==> config.mk <==
export PLATFORM = ihp-sg13g2
export DESIGN_NAME = wts_slot_bus_if
export DESIGN_NICKNAME = d
export VERILOG_FILES = /design/src/rtl/wts_slot_pkg.sv /design/src/rtl/wts_sync_ff.sv /design/src/rtl/wts_slot_bus_if.sv
export SDC_FILE = /design/constraint.sdc
export NUM_CORES = 1
export LEC_CHECK = 0
export ABC_CLOCK_PERIOD_IN_PS = 1200
export BUFFER_PORTS_ARGS = -buffer_cell sg13g2_buf_2
export CORE_UTILIZATION = 50
export DETAILED_ROUTE_END_ITERATION = 8
export HOLD_SLACK_MARGIN = 0.03
export PLACE_DENSITY = 0.8
export SLEW_MARGIN = 25
export SYNTH_ARGS = -nofsm -noshare
export SYNTH_HDL_FRONTEND = slang
export SYNTH_SLANG_ARGS = --single-unit
==> constraint.sdc <==
create_clock -name clk -period 1.2 [get_ports clk]
set_input_delay 0.24 -clock clk [delete_from_list [all_inputs] [get_ports clk]]
set_output_delay 0.24 -clock clk [all_outputs]
set_load 0.005 [all_outputs]
==> src/rtl/wts_slot_pkg.sv <==
// Shared types and constants for the MSX slot bus front-end of the wave-table cartridge.
package wts_slot_pkg;

    localparam int         C_SYNC_STAGES  = 2;
    localparam int         C_READ_TIMEOUT = 15;
    localparam logic [7:0] C_OPEN_BUS     = 8'hFF;

    typedef enum logic [1:0] {
        S_IDLE     = 2'd0,
        S_WR_END   = 2'd1,
        S_RD_WAIT  = 2'd2,
        S_RD_DRIVE = 2'd3
    } slot_state_e;

endpackage

==> src/rtl/wts_sync_ff.sv <==
// Multi-flop synchroniser for one asynchronous slot strobe; resets to the inactive (high) level.
module wts_sync_ff #(
    parameter int STAGES = 2
) (
    input  logic clk,
    input  logic rst_n,
    input  logic d,
    output logic q
);

    logic [STAGES-1:0] sync_q;
    logic [STAGES-1:0] sync_d;

    // shift the raw strobe one stage deeper each clock
    always_comb begin
        sync_d = {sync_q[STAGES-2:0], d};
    end

    // synchroniser flops, reset to the idle-high strobe level
    always_ff @(posedge clk or negedge rst_n) begin
        if (!rst_n) begin
            sync_q <= {STAGES{1'b1}};
        end else begin
            sync_q <= sync_d;
        end
    end

    assign q = sync_q[STAGES-1];

endmodule

==> src/rtl/wts_slot_bus_if.sv <==
// Slot bus front-end: synchronises MSX strobes, turns each memory access to this slot into
// one bus_write/bus_read pulse, and returns read data (or open-bus 0xFF) onto slot_d.
module wts_slot_bus_if
    import wts_slot_pkg::*;
#(
    parameter int SYNC_STAGES  = C_SYNC_STAGES,
    parameter int READ_TIMEOUT = C_READ_TIMEOUT
) (
    input  logic        clk,
    input  logic        slot_nreset,
    input  logic [15:0] slot_a,
    input  logic [7:0]  slot_d_in,
    output logic [7:0]  slot_d_out,
    output logic        slot_d_oe,
    input  logic        slot_nsltsl,
    input  logic        slot_nmerq,
    input  logic        slot_nrd,
    input  logic        slot_nwr,
    output logic [15:0] bus_address,
    output logic [7:0]  bus_wdata,
    output logic        bus_write,
    output logic        bus_read,
    input  logic [7:0]  bus_rdata,
    input  logic        bus_rdata_valid
);

    localparam logic [3:0] C_TIMEOUT = 4'(READ_TIMEOUT);

    logic nsltsl_s, nmerq_s, nrd_s, nwr_s, sel_s;

    wts_sync_ff #(.STAGES(SYNC_STAGES)) u_sync_nsltsl (.clk(clk), .rst_n(slot_nreset), .d(slot_nsltsl), .q(nsltsl_s));
    wts_sync_ff #(.STAGES(SYNC_STAGES)) u_sync_nmerq  (.clk(clk), .rst_n(slot_nreset), .d(slot_nmerq),  .q(nmerq_s));
    wts_sync_ff #(.STAGES(SYNC_STAGES)) u_sync_nrd    (.clk(clk), .rst_n(slot_nreset), .d(slot_nrd),    .q(nrd_s));
    wts_sync_ff #(.STAGES(SYNC_STAGES)) u_sync_nwr    (.clk(clk), .rst_n(slot_nreset), .d(slot_nwr),    .q(nwr_s));

    assign sel_s = ~nsltsl_s & ~nmerq_s;

    slot_state_e state_q, state_d;
    logic [3:0]  timer_q, timer_d;
    logic [15:0] addr_q, addr_d;
    logic [7:0]  wdata_q, wdata_d;
    logic [7:0]  dout_q, dout_d;
    logic        write_q, write_d;
    logic        read_q, read_d;
    logic        oe_q, oe_d;

    // access decode: one request pulse per strobe assertion, then wait for the strobe to end
    always_comb begin
        state_d = state_q;
        timer_d = timer_q;
        addr_d  = addr_q;
        wdata_d = wdata_q;
        dout_d  = dout_q;
        write_d = 1'b0;
        read_d  = 1'b0;
        case (state_q)
            S_IDLE: begin
                if (sel_s && !nwr_s) begin
                    addr_d  = slot_a;
                    wdata_d = slot_d_in;
                    write_d = 1'b1;
                    state_d = S_WR_END;
                end else if (sel_s && !nrd_s) begin
                    addr_d  = slot_a;
                    read_d  = 1'b1;
                    timer_d = 4'd0;
                    state_d = S_RD_WAIT;
                end else begin
                    state_d = S_IDLE;
                end
            end
            S_WR_END: begin
                if (nwr_s || !sel_s) begin
                    state_d = S_IDLE;
                end else begin
                    state_d = S_WR_END;
                end
            end
            S_RD_WAIT: begin
                if (bus_rdata_valid) begin
                    dout_d  = bus_rdata;
                    state_d = S_RD_DRIVE;
                end else if (timer_q == C_TIMEOUT) begin
                    dout_d  = C_OPEN_BUS;
                    state_d = S_RD_DRIVE;
                end else if (nrd_s || !sel_s) begin
                    state_d = S_IDLE;
                end else if (timer_q != 4'hF) begin
                    timer_d = timer_q + 4'd1;
                end else begin
                    timer_d = timer_q;
                end
            end
            S_RD_DRIVE: begin
                if (nrd_s || !sel_s) begin
                    state_d = S_IDLE;
                end else begin
                    state_d = S_RD_DRIVE;
                end
            end
            default: begin
                state_d = S_IDLE;
            end
        endcase
        oe_d = (state_d == S_RD_DRIVE);
    end

    // state and registered outputs
    always_ff @(posedge clk or negedge slot_nreset) begin
        if (!slot_nreset) begin
            state_q <= S_IDLE;
            timer_q <= 4'd0;
            addr_q  <= 16'h0000;
            wdata_q <= 8'h00;
            dout_q  <= C_OPEN_BUS;
            write_q <= 1'b0;
            read_q  <= 1'b0;
            oe_q    <= 1'b0;
        end else begin
            state_q <= state_d;
            timer_q <= timer_d;
            addr_q  <= addr_d;
            wdata_q <= wdata_d;
            dout_q  <= dout_d;
            write_q <= write_d;
            read_q  <= read_d;
            oe_q    <= oe_d;
        end
    end

    assign bus_address = addr_q;
    assign bus_wdata   = wdata_q;
    assign bus_write   = write_q;
    assign bus_read    = read_q;
    assign slot_d_out  = dout_q;
    // raw pins gate the driver so the bus is freed as soon as the host lifts nrd or nsltsl
    assign slot_d_oe   = oe_q & ~slot_nrd & ~slot_nsltsl;

endmodule
==> implementation parameters, run 1 <==
Parameter                              Value

Run status
  Result of the run ... finished, final reports clean

Timing
  RSZ-0062 raised after global routing ... false
  Final clock period utilization by the worst path ... 0.8797
  Min Hold Slack ... 110.5 ps
  Max-slew headroom ... 0.8870
  Number of endpoints failing setup at the final stage ... 0
  Final total negative setup slack ... 0 ps
  Pins over their fanout limit ... 0
  Setup skew after layout ... 4.702 ps
  Slew at the pin closest to its max-slew limit ... 283.4 ps
  Final Max Tran Viols ... 0
  Final Hold Violating Endpoints ... 0
  Top achievable clock speed ... 947.3 MHz
  Min Clock Period, post-route ... 1056 ps

Drt
  Number of routed nets with antenna violations ... 0
  Number of DRC violations after detailed routing ... 0
  Via-per-instance ratio ... 5.313
  Number of search-and-repair iterations in the first detailed-routing pass ... 4
  Via count ... 1,339
  Drt first-iter violations ... 71
  Average wire per standard cell ... 24.87 microns
  Total length of routed wires ... 6.268 mm

Global route
  Number of global-route vias before repair ... 1,478
  Number of antenna violations at the first check in global routing ... 0
  Wire length of the first global-routing pass ... 9.525 mm
  GR Util All Layers ... 0.06134
  Maximum number of pins on one net before global-route repair ... 9
  Total gr overflow ... 0

Clocking
  CTS Root Cell ... sg13g2_buf_4
  Clk pin slew, worst setup/hold paths ... 50 ps
  Clock H-tree levels ... 3
  Worst-Skew Late Latency ... 230 ps
  Clock Sinks ... 49
  Maximum buffer depth of the clock tree ... 2
  Number of buffers inserted by hold repair at cts ... 0
  Number of buffers inserted by post-CTS setup repair ... 0
  CTS tree ... built
  Number of clock buffers inserted by TritonCTS ... 9
  PostCTS Resize Cnt ... 0

Logic synthesis
  Post-synthesis instance total ... 155
  Synth unique cells ... 26
  Summed instance area of the synthesized netlist ... 3616 sq um
  Cell accounting for the most synthesized area ... sg13g2_dfrbpq_1
  Portion of the post-synthesis area used by sequential elements ... 0.6638
  Synth warn ... 1
  Commonest register cell after synthesis ... sg13g2_dfrbpq_1
  Top area cells in the synthesized netlist ... sg13g2_dfrbpq_1, sg13g2_mux2_1, sg13g2_mux2_2, sg13g2_nand2_1, sg13g2_inv_1
  Post-synthesis net count ... 194
  Share of the synthesized area in the top cell type ... 0.6638
  Seq cells post-synth ... 49
  Per-instance average area after synthesis ... 23.33 sq um

Flow run
  Max cap viols ... 0

Worst setup path
  Data required time of the worst path ... 1320 ps
  Worst Reg2Reg Path Length in Cells ... 4
  Arrival time of the worst setup path ... 1170 ps
  Most prevalent standard cell on the critical path ... sg13g2_nand3_1
  Worst-path fanout max ... 7
  Critical Path Source Type ... flop
  Setup crit end kind ... flop
  Cell chain of the critical path ... nand3_1, nor4_1, nand3_1, nand3_1
  Worst stage delay on the critical path ... 290 ps
  Slowest library cell on the worst path ... sg13g2_nor4_1
  CP Class ... flop to flop

Power
  Maximum ir drop on the vdd rail ... 5.659 mV
  Leakage Power ... 190.9 nW
  Pwr per Cell Area ... 911.4 nW/um^2

Cells and area
  Final-layout fill cell count ... 348
  Number of nets at the end of the flow ... 286
  Count of antenna diodes in the layout ... 0
  Commonest cells after routing, fill and taps aside ... sg13g2_buf_2, sg13g2_dfrbpq_1, sg13g2_inv_1
  Layout area overhead ... 22.43%
  Leading cell type in the layout, fill and taps excluded ... sg13g2_buf_2
  Share of cells above drive strength 1 ... 0.3968

Min path
  Worst Hold Class ... input pin to flop
  Hold path cells ... 2

Floorplan
  Die Y-Extent ... 120.0 microns
  Tap cells ... 0
  Number of top-level design ports ... 74
  Die area ... 14,410 sq um
  Standard-cell row count ... 22
  Die width ... 120.0 microns
  Floorplan Core Area ... 7025 sq um
  Initial core utilization ... 0.5147

Place
  Final HPWL DP ... 4.964 mm
  GP Congestion ... 0.5059
  Count of input and output buffers ... 73
power by group:
group          internal [mW]  switching, mW  total [mW]
Combinational          0.372          0.234       0.606
Clock                  0.294          0.362       0.656
Sequential              2.65          0.120        2.77
Total                   3.32          0.716        4.03
stage by stage:
| stage | cell area [sq um] | worst slack [ps] | util | std cells | power [mW] |
|---|---|---|---|---|---|
| floorplan | 3616 | 299.1 | - | 155 | 3.067 |
| global placement | 4258 | 232.6 | 0.6061 | 236 | 3.404 |
| detailed placement | 4258 | 167.5 | 0.6061 | 236 | 3.425 |
| CTS | 4427 | 152.9 | 0.6302 | 252 | 4.076 |
| global route | 4427 | 65.54 | 0.6302 | 252 | 4.222 |
| finish | 4427 | 144.3 | 0.6302 | 252 | 4.035 |
sequential cells by signal (all words and copies together) (netlist names):
signal / count
bus_address: 16
bus_read: 1
bus_wdata: 8
bus_write: 1
oe_q: 1
slot_d_out: 8
state_q: 2
timer_q: 4
u_sync_nmerq.sync_q: 2
u_sync_nrd.sync_q: 2
u_sync_nsltsl.sync_q: 2
u_sync_nwr.sync_q: 2
final timing paths:
path / slack, ps / from / end
worst min register to register: 190 / u_sync_nmerq.sync_q[0] / u_sync_nmerq.sync_q[1]
max in group asynchronous: 590 / slot_nreset / bus_address[12]
worst max register to register: 140 / u_sync_nmerq.sync_q[1] / timer_q[1]
min in group asynchronous: 230 / slot_nreset / state_q[0]
worst min-delay path: 110 / slot_nwr / u_sync_nwr.sync_q[0]
worst max-delay path: 140 / u_sync_nmerq.sync_q[1] / timer_q[1]
kinds of logic after synthesis:
family          share of synthesized area
mux                                0.1234
flops                              0.6638
compound gates                    0.03864
buf+inv                           0.06473
simple gates                       0.1094
layout make-up:
type,instances,area [sq um],share of cell area
clock inverter,7,38.10,0.008607
clock buffer,9,130.6,0.02951
sequential,49,2400,0.5422
multi-input combinational,82,981.6,0.2217
timing repair buffer,88,783.8,0.1770
inverter,17,92.53,0.02090
Yosys cell counts, types with 2 or more instances:
| cell | count |
|---|---|
| sg13g2_mux2_1 | 18 |
| sg13g2_nor2_1 | 4 |
| sg13g2_nand2b_1 | 5 |
| sg13g2_nor3_1 | 2 |
| sg13g2_mux2_2 | 6 |
| sg13g2_inv_1 | 17 |
| sg13g2_nor4_1 | 3 |
| sg13g2_nor3_2 | 2 |
| sg13g2_a21oi_1 | 4 |
| sg13g2_nand3_1 | 4 |
| sg13g2_nand2_1 | 13 |
| sg13g2_dfrbpq_1 | 49 |
| sg13g2_or2_1 | 2 |
| sg13g2_nor2b_1 | 2 |
| sg13g2_o21ai_1 | 10 |
| sg13g2_buf_2 | 2 |
| sg13g2_buf_8 | 3 |
per-layer routing:
layer   track usage  share of wire  wire [microns]  vias to the layer above
Metal4    0.0006656         0.0089              56                        0
Metal5            0              0               0                        -
Metal2       0.1720           0.61            3841                      585
Metal1            -              -               -                      742
Metal3      0.08380           0.38            2371                       12
critical path, delay by kind of cell, from the launching register on:
family | cells | cell delay [ps]
simple gates | 4 | 740
flops | 1 | 200
No activity file was read; power rests on OpenSTA's default activity.
==> inputs of run 2 (changes only) <==
Settings changed: ABC_CLOCK_PERIOD_IN_PS 1200 to 1100, CORE_ASPECT_RATIO set to 0.75.
Clock period 1.2 ns to 1.1 ns, I/O delays scaled along.
==> run 2 against run 1 <==
Combinational power up 11%; final cell count grew 1.2%; first-iteration DRC count decreased by 48%; clock-buffer cell count is the same; sequential share of layout area shrank 0.72 points; critical endpoint is now bus_address[7]; critical path type unchanged.
==> implementation parameters, run 2 (synthesized netlist as in run 1, its figures left out) <==
Parameter                              Value

Clocking
  Clock Sinks ... 49 (unchanged)
  Clk pin slew, worst setup/hold paths ... 50 ps (about the same)
  Number of clock buffers inserted by TritonCTS ... 9 (unchanged)
  CTS tree ... built (unchanged)
  Clock H-tree levels ... 3 (unchanged)
  PostCTS Resize Cnt ... 0 (unchanged)
  CTS Root Cell ... sg13g2_buf_4 (unchanged)
  Worst-Skew Late Latency ... 230 ps (about the same)
  Maximum buffer depth of the clock tree ... 2 (unchanged)

Power
  Maximum ir drop on the vdd rail ... 5.293 mV (was 5.659 mV)
  Pwr per Cell Area ... 982.0 nW/um^2 (was 911.4 nW/um^2)
  Leakage Power ... 190.0 nW (was 190.9 nW)
  Post-route total power ... 4.406 mW (was 4.035 mW)

Flow run
  Max cap viols ... 0 (unchanged)

Worst setup path
  Cell chain of the critical path ... nor3_2, nor2b_2, buf_2, mux2_1 (was nand3_1, nor4_1, nand3_1, nand3_1)
  Worst-path fanout max ... 8 (was 7)
  CP Class ... flop to flop (unchanged)
  Worst stage delay on the critical path ... 240 ps (was 290 ps)
  Arrival time of the worst setup path ... 1110 ps (was 1170 ps)
  Data required time of the worst path ... 1220 ps (was 1320 ps)
  Buffers plus inverters on the worst setup path ... 1 (was 0)
  Critical Path Source Type ... flop (unchanged)
  Cell family with the largest share of critical-path delay ... simple AND/OR/NAND/NOR gates (unchanged)
  Setup crit end kind ... flop (unchanged)
  Slowest library cell on the worst path ... sg13g2_dfrbpq_1 (was sg13g2_nor4_1)

Cells and area
  Number of flip-flops in the largest register ... 16 (unchanged)
  Post-Route Utilization ... 0.6380 (was 0.6302)
  Number of nets at the end of the flow ... 289 (was 286)
  Final-layout fill cell count ... 334 (was 348)
  Count of antenna diodes in the layout ... 0 (unchanged)
  Share of cells above drive strength 1 ... 0.3961 (was 0.3968)
  Layout area overhead ... 24.08% (was 22.43%)
  Combined flip-flop and latch cell area ... 2400 sq um (unchanged)
  Commonest cells after routing, fill and taps aside ... sg13g2_buf_2, sg13g2_dfrbpq_1, sg13g2_inv_1 (unchanged)
  Multi-input gate area ... 981.6 sq um (unchanged)
  Leading cell type in the layout, fill and taps excluded ... sg13g2_buf_2 (unchanged)

Drt
  Via-per-instance ratio ... 5.235 (was 5.313)
  Number of search-and-repair iterations in the first detailed-routing pass ... 4 (unchanged)
  Drt first-iter violations ... 37 (was 71)
  Metal3 WL ... 2.501 mm (was 2.371 mm)
  Total length of routed wires ... 6.202 mm (was 6.268 mm)
  Metal4 layer wire length in the routed design ... 25 microns (was 56 microns)
  Via count ... 1,335 (was 1,339)
  Detailed-routing wirelength on Metal2 ... 3.676 mm (was 3.841 mm)
  Number of DRC violations after detailed routing ... 0 (unchanged)
  Number of routed nets with antenna violations ... 0 (unchanged)
  Average wire per standard cell ... 24.32 microns (was 24.87 microns)

Timing
  Setup skew after layout ... 2.761 ps (was 4.702 ps)
  Final Hold Violating Endpoints ... 0 (unchanged)
  Number of endpoints failing setup at the final stage ... 0 (unchanged)
  RSZ-0062 raised after global routing ... false (unchanged)
  Final Max Tran Viols ... 0 (unchanged)
  Min Hold Slack ... 91.12 ps (was 110.5 ps)
  Pins over their fanout limit ... 0 (unchanged)
  Max-slew headroom ... 0.9002 (was 0.8870)
  Top achievable clock speed ... 1008 MHz (was 947.3 MHz)
  Slew at the pin closest to its max-slew limit ... 250.2 ps (was 283.4 ps)
  Minimum setup slack in the final design ... 107.7 ps (was 144.3 ps)
  Final total negative setup slack ... 0 ps (unchanged)
  Min Clock Period, post-route ... 992.3 ps (was 1056 ps)
  Final clock period utilization by the worst path ... 0.9021 (was 0.8797)

Run status
  Result of the run ... finished, final reports clean (unchanged)

Global route
  Wire length of the first global-routing pass ... 9.741 mm (was 9.525 mm)
  GR Util All Layers ... 0.06203 (was 0.06134)
  Number of global-route vias before repair ... 1,477 (was 1,478)
  Total gr overflow ... 0 (unchanged)
  Number of antenna violations at the first check in global routing ... 0 (unchanged)
  Maximum number of pins on one net before global-route repair ... 9 (unchanged)

Floorplan
  Standard-cell row count ... 19 (was 22)
  Number of top-level design ports ... 74 (unchanged)
  Die area ... 14,470 sq um (was 14,410 sq um)
  Floorplan Core Area ... 7033 sq um (was 7025 sq um)
  Initial core utilization ... 0.5142 (was 0.5147)
  Tap cells ... 0 (unchanged)
  Die width ... 133.2 microns (was 120.0 microns)
  Die Y-Extent ... 108.7 microns (was 120.0 microns)

Place
  Worst Setup Slack post-DPL ... 80.46 ps (was 167.5 ps)
  GP Congestion ... 0.5423 (was 0.5059)
  Count of input and output buffers ... 73 (unchanged)
  Final HPWL DP ... 4.941 mm (was 4.964 mm)

Min path
  Worst Hold Class ... input pin to flop (unchanged)
-- run 2: final timing paths --
kind	startpoint	end	slack [ps]	depth (start not counted)
worst max-delay path	state_q[1]	bus_address[7]	110	4
max in group asynchronous	slot_nreset	bus_address[15]	530	3
worst max register to register	state_q[1]	bus_address[7]	110	4
min in group asynchronous	slot_nreset	u_sync_nwr.sync_q[1]	230	1
worst min register to register	u_sync_nwr.sync_q[0]	u_sync_nwr.sync_q[1]	200	0
worst min-delay path	slot_nmerq	u_sync_nmerq.sync_q[0]	90	2
-- run 2: per-stage QoR --
stage                     instances  instance area [sq um]
after detailed placement        238                   4311
after global placement          238                   4311
final                           255                   4487
after floorplan                 155                   3616
after CTS                       254                   4480
after global routing            255                   4487
-- run 2: layer usage --
metal   share of wire  track usage  vias up
Metal4         0.0040            0        0
Metal1              -            -      742
Metal3           0.40      0.09482        5
Metal2           0.59       0.1607      588
Metal5              0            0        -
-- run 2: repair_timing --
item                                    CTS  global route
endpoints found under the setup margin    0             4
setup buffers                             0             1
hold buffers                              0             0
-- run 2: layout make-up --
type                            count  share of cell area
Timing Repair Buffer               91              0.1880
Clock inverter                      7            0.008492
Sequential cell                    49              0.5350
Clock buffer                        9             0.02911
Inverter                           17             0.02062
Multi-Input combinational cell     82              0.2188
-- run 2: where the power goes --
part | switching (mW) | internal (mW)
Sequential | 0.136 | 2.89
Combinational | 0.259 | 0.415
Clock | 0.382 | 0.320
==> inputs of run 3 (changes only) <==
Settings changed: MAX_ROUTING_LAYER set to Metal4.
==> run 3 against run 2 <==
Clock-buffer cell count stayed put; critical path type unchanged; combinational power hardly changed; highest routed layer unchanged; final cell count stayed put; largest cell class unchanged; critical endpoint unchanged.
==> implementation parameters, run 3 (synthesized netlist as in run 1, its figures left out) <==
Parameter                              Value

Cells and area
  Final-layout fill cell count ... 334 (unchanged)
  Number of standard cells in the layout, taps in and fillers out ... 255 (unchanged)
  Share of cells above drive strength 1 ... 0.3961 (unchanged)
  Leading cell type in the layout, fill and taps excluded ... sg13g2_buf_2 (unchanged)
  Commonest cells after routing, fill and taps aside ... sg13g2_buf_2, sg13g2_dfrbpq_1, sg13g2_inv_1 (unchanged)
  Count of antenna diodes in the layout ... 0 (unchanged)
  Layout area overhead ... 24.08% (unchanged)
  Number of flip-flops in the largest register ... 16 (unchanged)
  Number of nets at the end of the flow ... 289 (unchanged)

Floorplan
  Number of top-level design ports ... 74 (unchanged)
  Die Y-Extent ... 108.7 microns (unchanged)
  Standard-cell row count ... 19 (unchanged)
  Floorplan Core Area ... 7033 sq um (unchanged)
  Die area ... 14,470 sq um (unchanged)
  Tap cells ... 0 (unchanged)
  Initial core utilization ... 0.5142 (unchanged)
  Die width ... 133.2 microns (unchanged)

Drt
  Total length of routed wires ... 6.187 mm (was 6.202 mm)
  Number of routed nets with antenna violations ... 0 (unchanged)
  Uppermost layer routed ... Metal4 (unchanged)
  Via count ... 1,336 (was 1,335)
  Detailed-routing wirelength on Metal2 ... 3.685 mm (was 3.676 mm)
  Average wire per standard cell ... 24.26 microns (was 24.32 microns)
  Via-per-instance ratio ... 5.239 (was 5.235)
  Drt first-iter violations ... 38 (was 37)
  Metal4 layer wire length in the routed design ... 31 microns (was 25 microns)
  Number of DRC violations after detailed routing ... 0 (unchanged)
  Number of search-and-repair iterations in the first detailed-routing pass ... 4 (unchanged)
  Metal3 WL ... 2.470 mm (was 2.501 mm)

Timing
  Slew at the pin closest to its max-slew limit ... 247.3 ps (was 250.2 ps)
  Top achievable clock speed ... 1008 MHz (about the same)
  Final Max Tran Viols ... 0 (unchanged)
  Minimum setup slack in the final design ... 107.8 ps (was 107.7 ps)
  Min Hold Slack ... 90.51 ps (was 91.12 ps)
  Number of endpoints failing setup at the final stage ... 0 (unchanged)
  Pins over their fanout limit ... 0 (unchanged)
  Final total negative setup slack ... 0 ps (unchanged)
  Final Hold Violating Endpoints ... 0 (unchanged)
  Final clock period utilization by the worst path ... 0.9020 (was 0.9021)
  Min Clock Period, post-route ... 992.2 ps (was 992.3 ps)
  Setup skew after layout ... 2.324 ps (was 2.761 ps)
  RSZ-0062 raised after global routing ... false (unchanged)
  Max-slew headroom ... 0.9014 (was 0.9002)

Global route
  Maximum number of pins on one net before global-route repair ... 9 (unchanged)
  Wire length of the first global-routing pass ... 9.770 mm (was 9.741 mm)
  Number of global-route vias before repair ... 1,479 (was 1,477)
  Number of antenna violations at the first check in global routing ... 0 (unchanged)
  Total gr overflow ... 0 (unchanged)
  GR Util All Layers ... 0.08613 (was 0.06203)

Flow run
  Max cap viols ... 0 (unchanged)

Place
  Final HPWL DP ... 4.941 mm (unchanged)
  Number of instances in the placed design ... 238 (unchanged)
  GP Congestion ... 0.6769 (was 0.5423)
  Count of input and output buffers ... 73 (unchanged)
  Worst Setup Slack post-DPL ... 80.46 ps (unchanged)

Worst setup path
  Critical Path Source Type ... flop (unchanged)
  Setup crit end kind ... flop (unchanged)
  Arrival time of the worst setup path ... 1110 ps (about the same)
  CP Class ... flop to flop (unchanged)
  Worst-path fanout max ... 8 (unchanged)
  Data required time of the worst path ... 1220 ps (about the same)

Power
  Post-route total power ... 4.406 mW (about the same)
  Leakage Power ... 190.0 nW (unchanged)
  Maximum ir drop on the vdd rail ... 5.277 mV (was 5.293 mV)
  Pwr per Cell Area ... 982.0 nW/um^2 (about the same)

Clocking
  Maximum buffer depth of the clock tree ... 2 (unchanged)
  PostCTS Resize Cnt ... 0 (unchanged)
  Clk pin slew, worst setup/hold paths ... 50 ps (about the same)
  CTS tree ... built (unchanged)
  Number of buffers inserted by hold repair at cts ... 0 (unchanged)
  Clock Sinks ... 49 (unchanged)
  CTS Root Cell ... sg13g2_buf_4 (unchanged)
  Clock H-tree levels ... 3 (unchanged)
  Number of clock buffers inserted by TritonCTS ... 9 (unchanged)
  Worst-Skew Late Latency ... 230 ps (about the same)

Min path
  Worst Hold Class ... input pin to flop (unchanged)

Run status
  Result of the run ... finished, final reports clean (unchanged)
-- run 3: cell counts in the layout (fill, tap and decap cells not counted) --
Identical to the previous run, type by type.
-- run 3: per-layer routing --
metal	vias up	global-route usage
Metal1	744	-
Metal3	7	0.09482
Metal4	0	0
Metal5	-	-
Metal2	585	0.1610
-- run 3: power by group --
group / total [mW] / switching (mW) / internal (mW)
sequential: 3.03 / 0.136 / 2.89
clock: 0.703 / 0.383 / 0.320
combinational: 0.673 / 0.258 / 0.415
total: 4.41 / 0.777 / 3.63
-- run 3: what timing repair did --
item,CTS,global route
endpoints found under the hold margin,0,0
setup buffers,0,1
endpoints found under the setup margin,0,1
-- run 3: cell type report --
| cell class | instances | area [sq um] | share of cell area |
|---|---|---|---|
| Sequential cell | 49 | 2400 | 0.5350 |
| Multi-Input combinational cell | 82 | 981.6 | 0.2188 |
| Timing Repair Buffer | 91 | 843.7 | 0.1880 |
| Clock buffer | 9 | 130.6 | 0.02911 |
| Inverter | 17 | 92.53 | 0.02062 |
| Clock inverter | 7 | 38.10 | 0.008492 |
-- run 3: through the flow --
step	utilization	cell area, sq um
floorplan	-	3616
global placement	0.6130	4311
detailed placement	0.6130	4311
CTS	0.6370	4480
global route	0.6380	4487
finish	0.6380	4487
-- run 3: worst paths after layout --
path                                      start                     end  slack, ps  depth (start not counted)
min in group asynchronous           slot_nreset    u_sync_nwr.sync_q[1]        220                          1
max reg2reg                          state_q[1]          bus_address[7]        110                          4
min                                  slot_nmerq  u_sync_nmerq.sync_q[0]         90                          2
max                                  state_q[1]          bus_address[7]        110                          4
min reg2reg                u_sync_nwr.sync_q[0]    u_sync_nwr.sync_q[1]        200                          0
max in group asynchronous           slot_nreset         bus_address[15]        540                          3
-- run 3: critical path: stages, from the launching register on --
cell,delay [ps]
sg13g2_dfrbpq_1,240
sg13g2_nor3_2,130
sg13g2_nor2b_2,190
sg13g2_buf_2,150
sg13g2_mux2_1,170
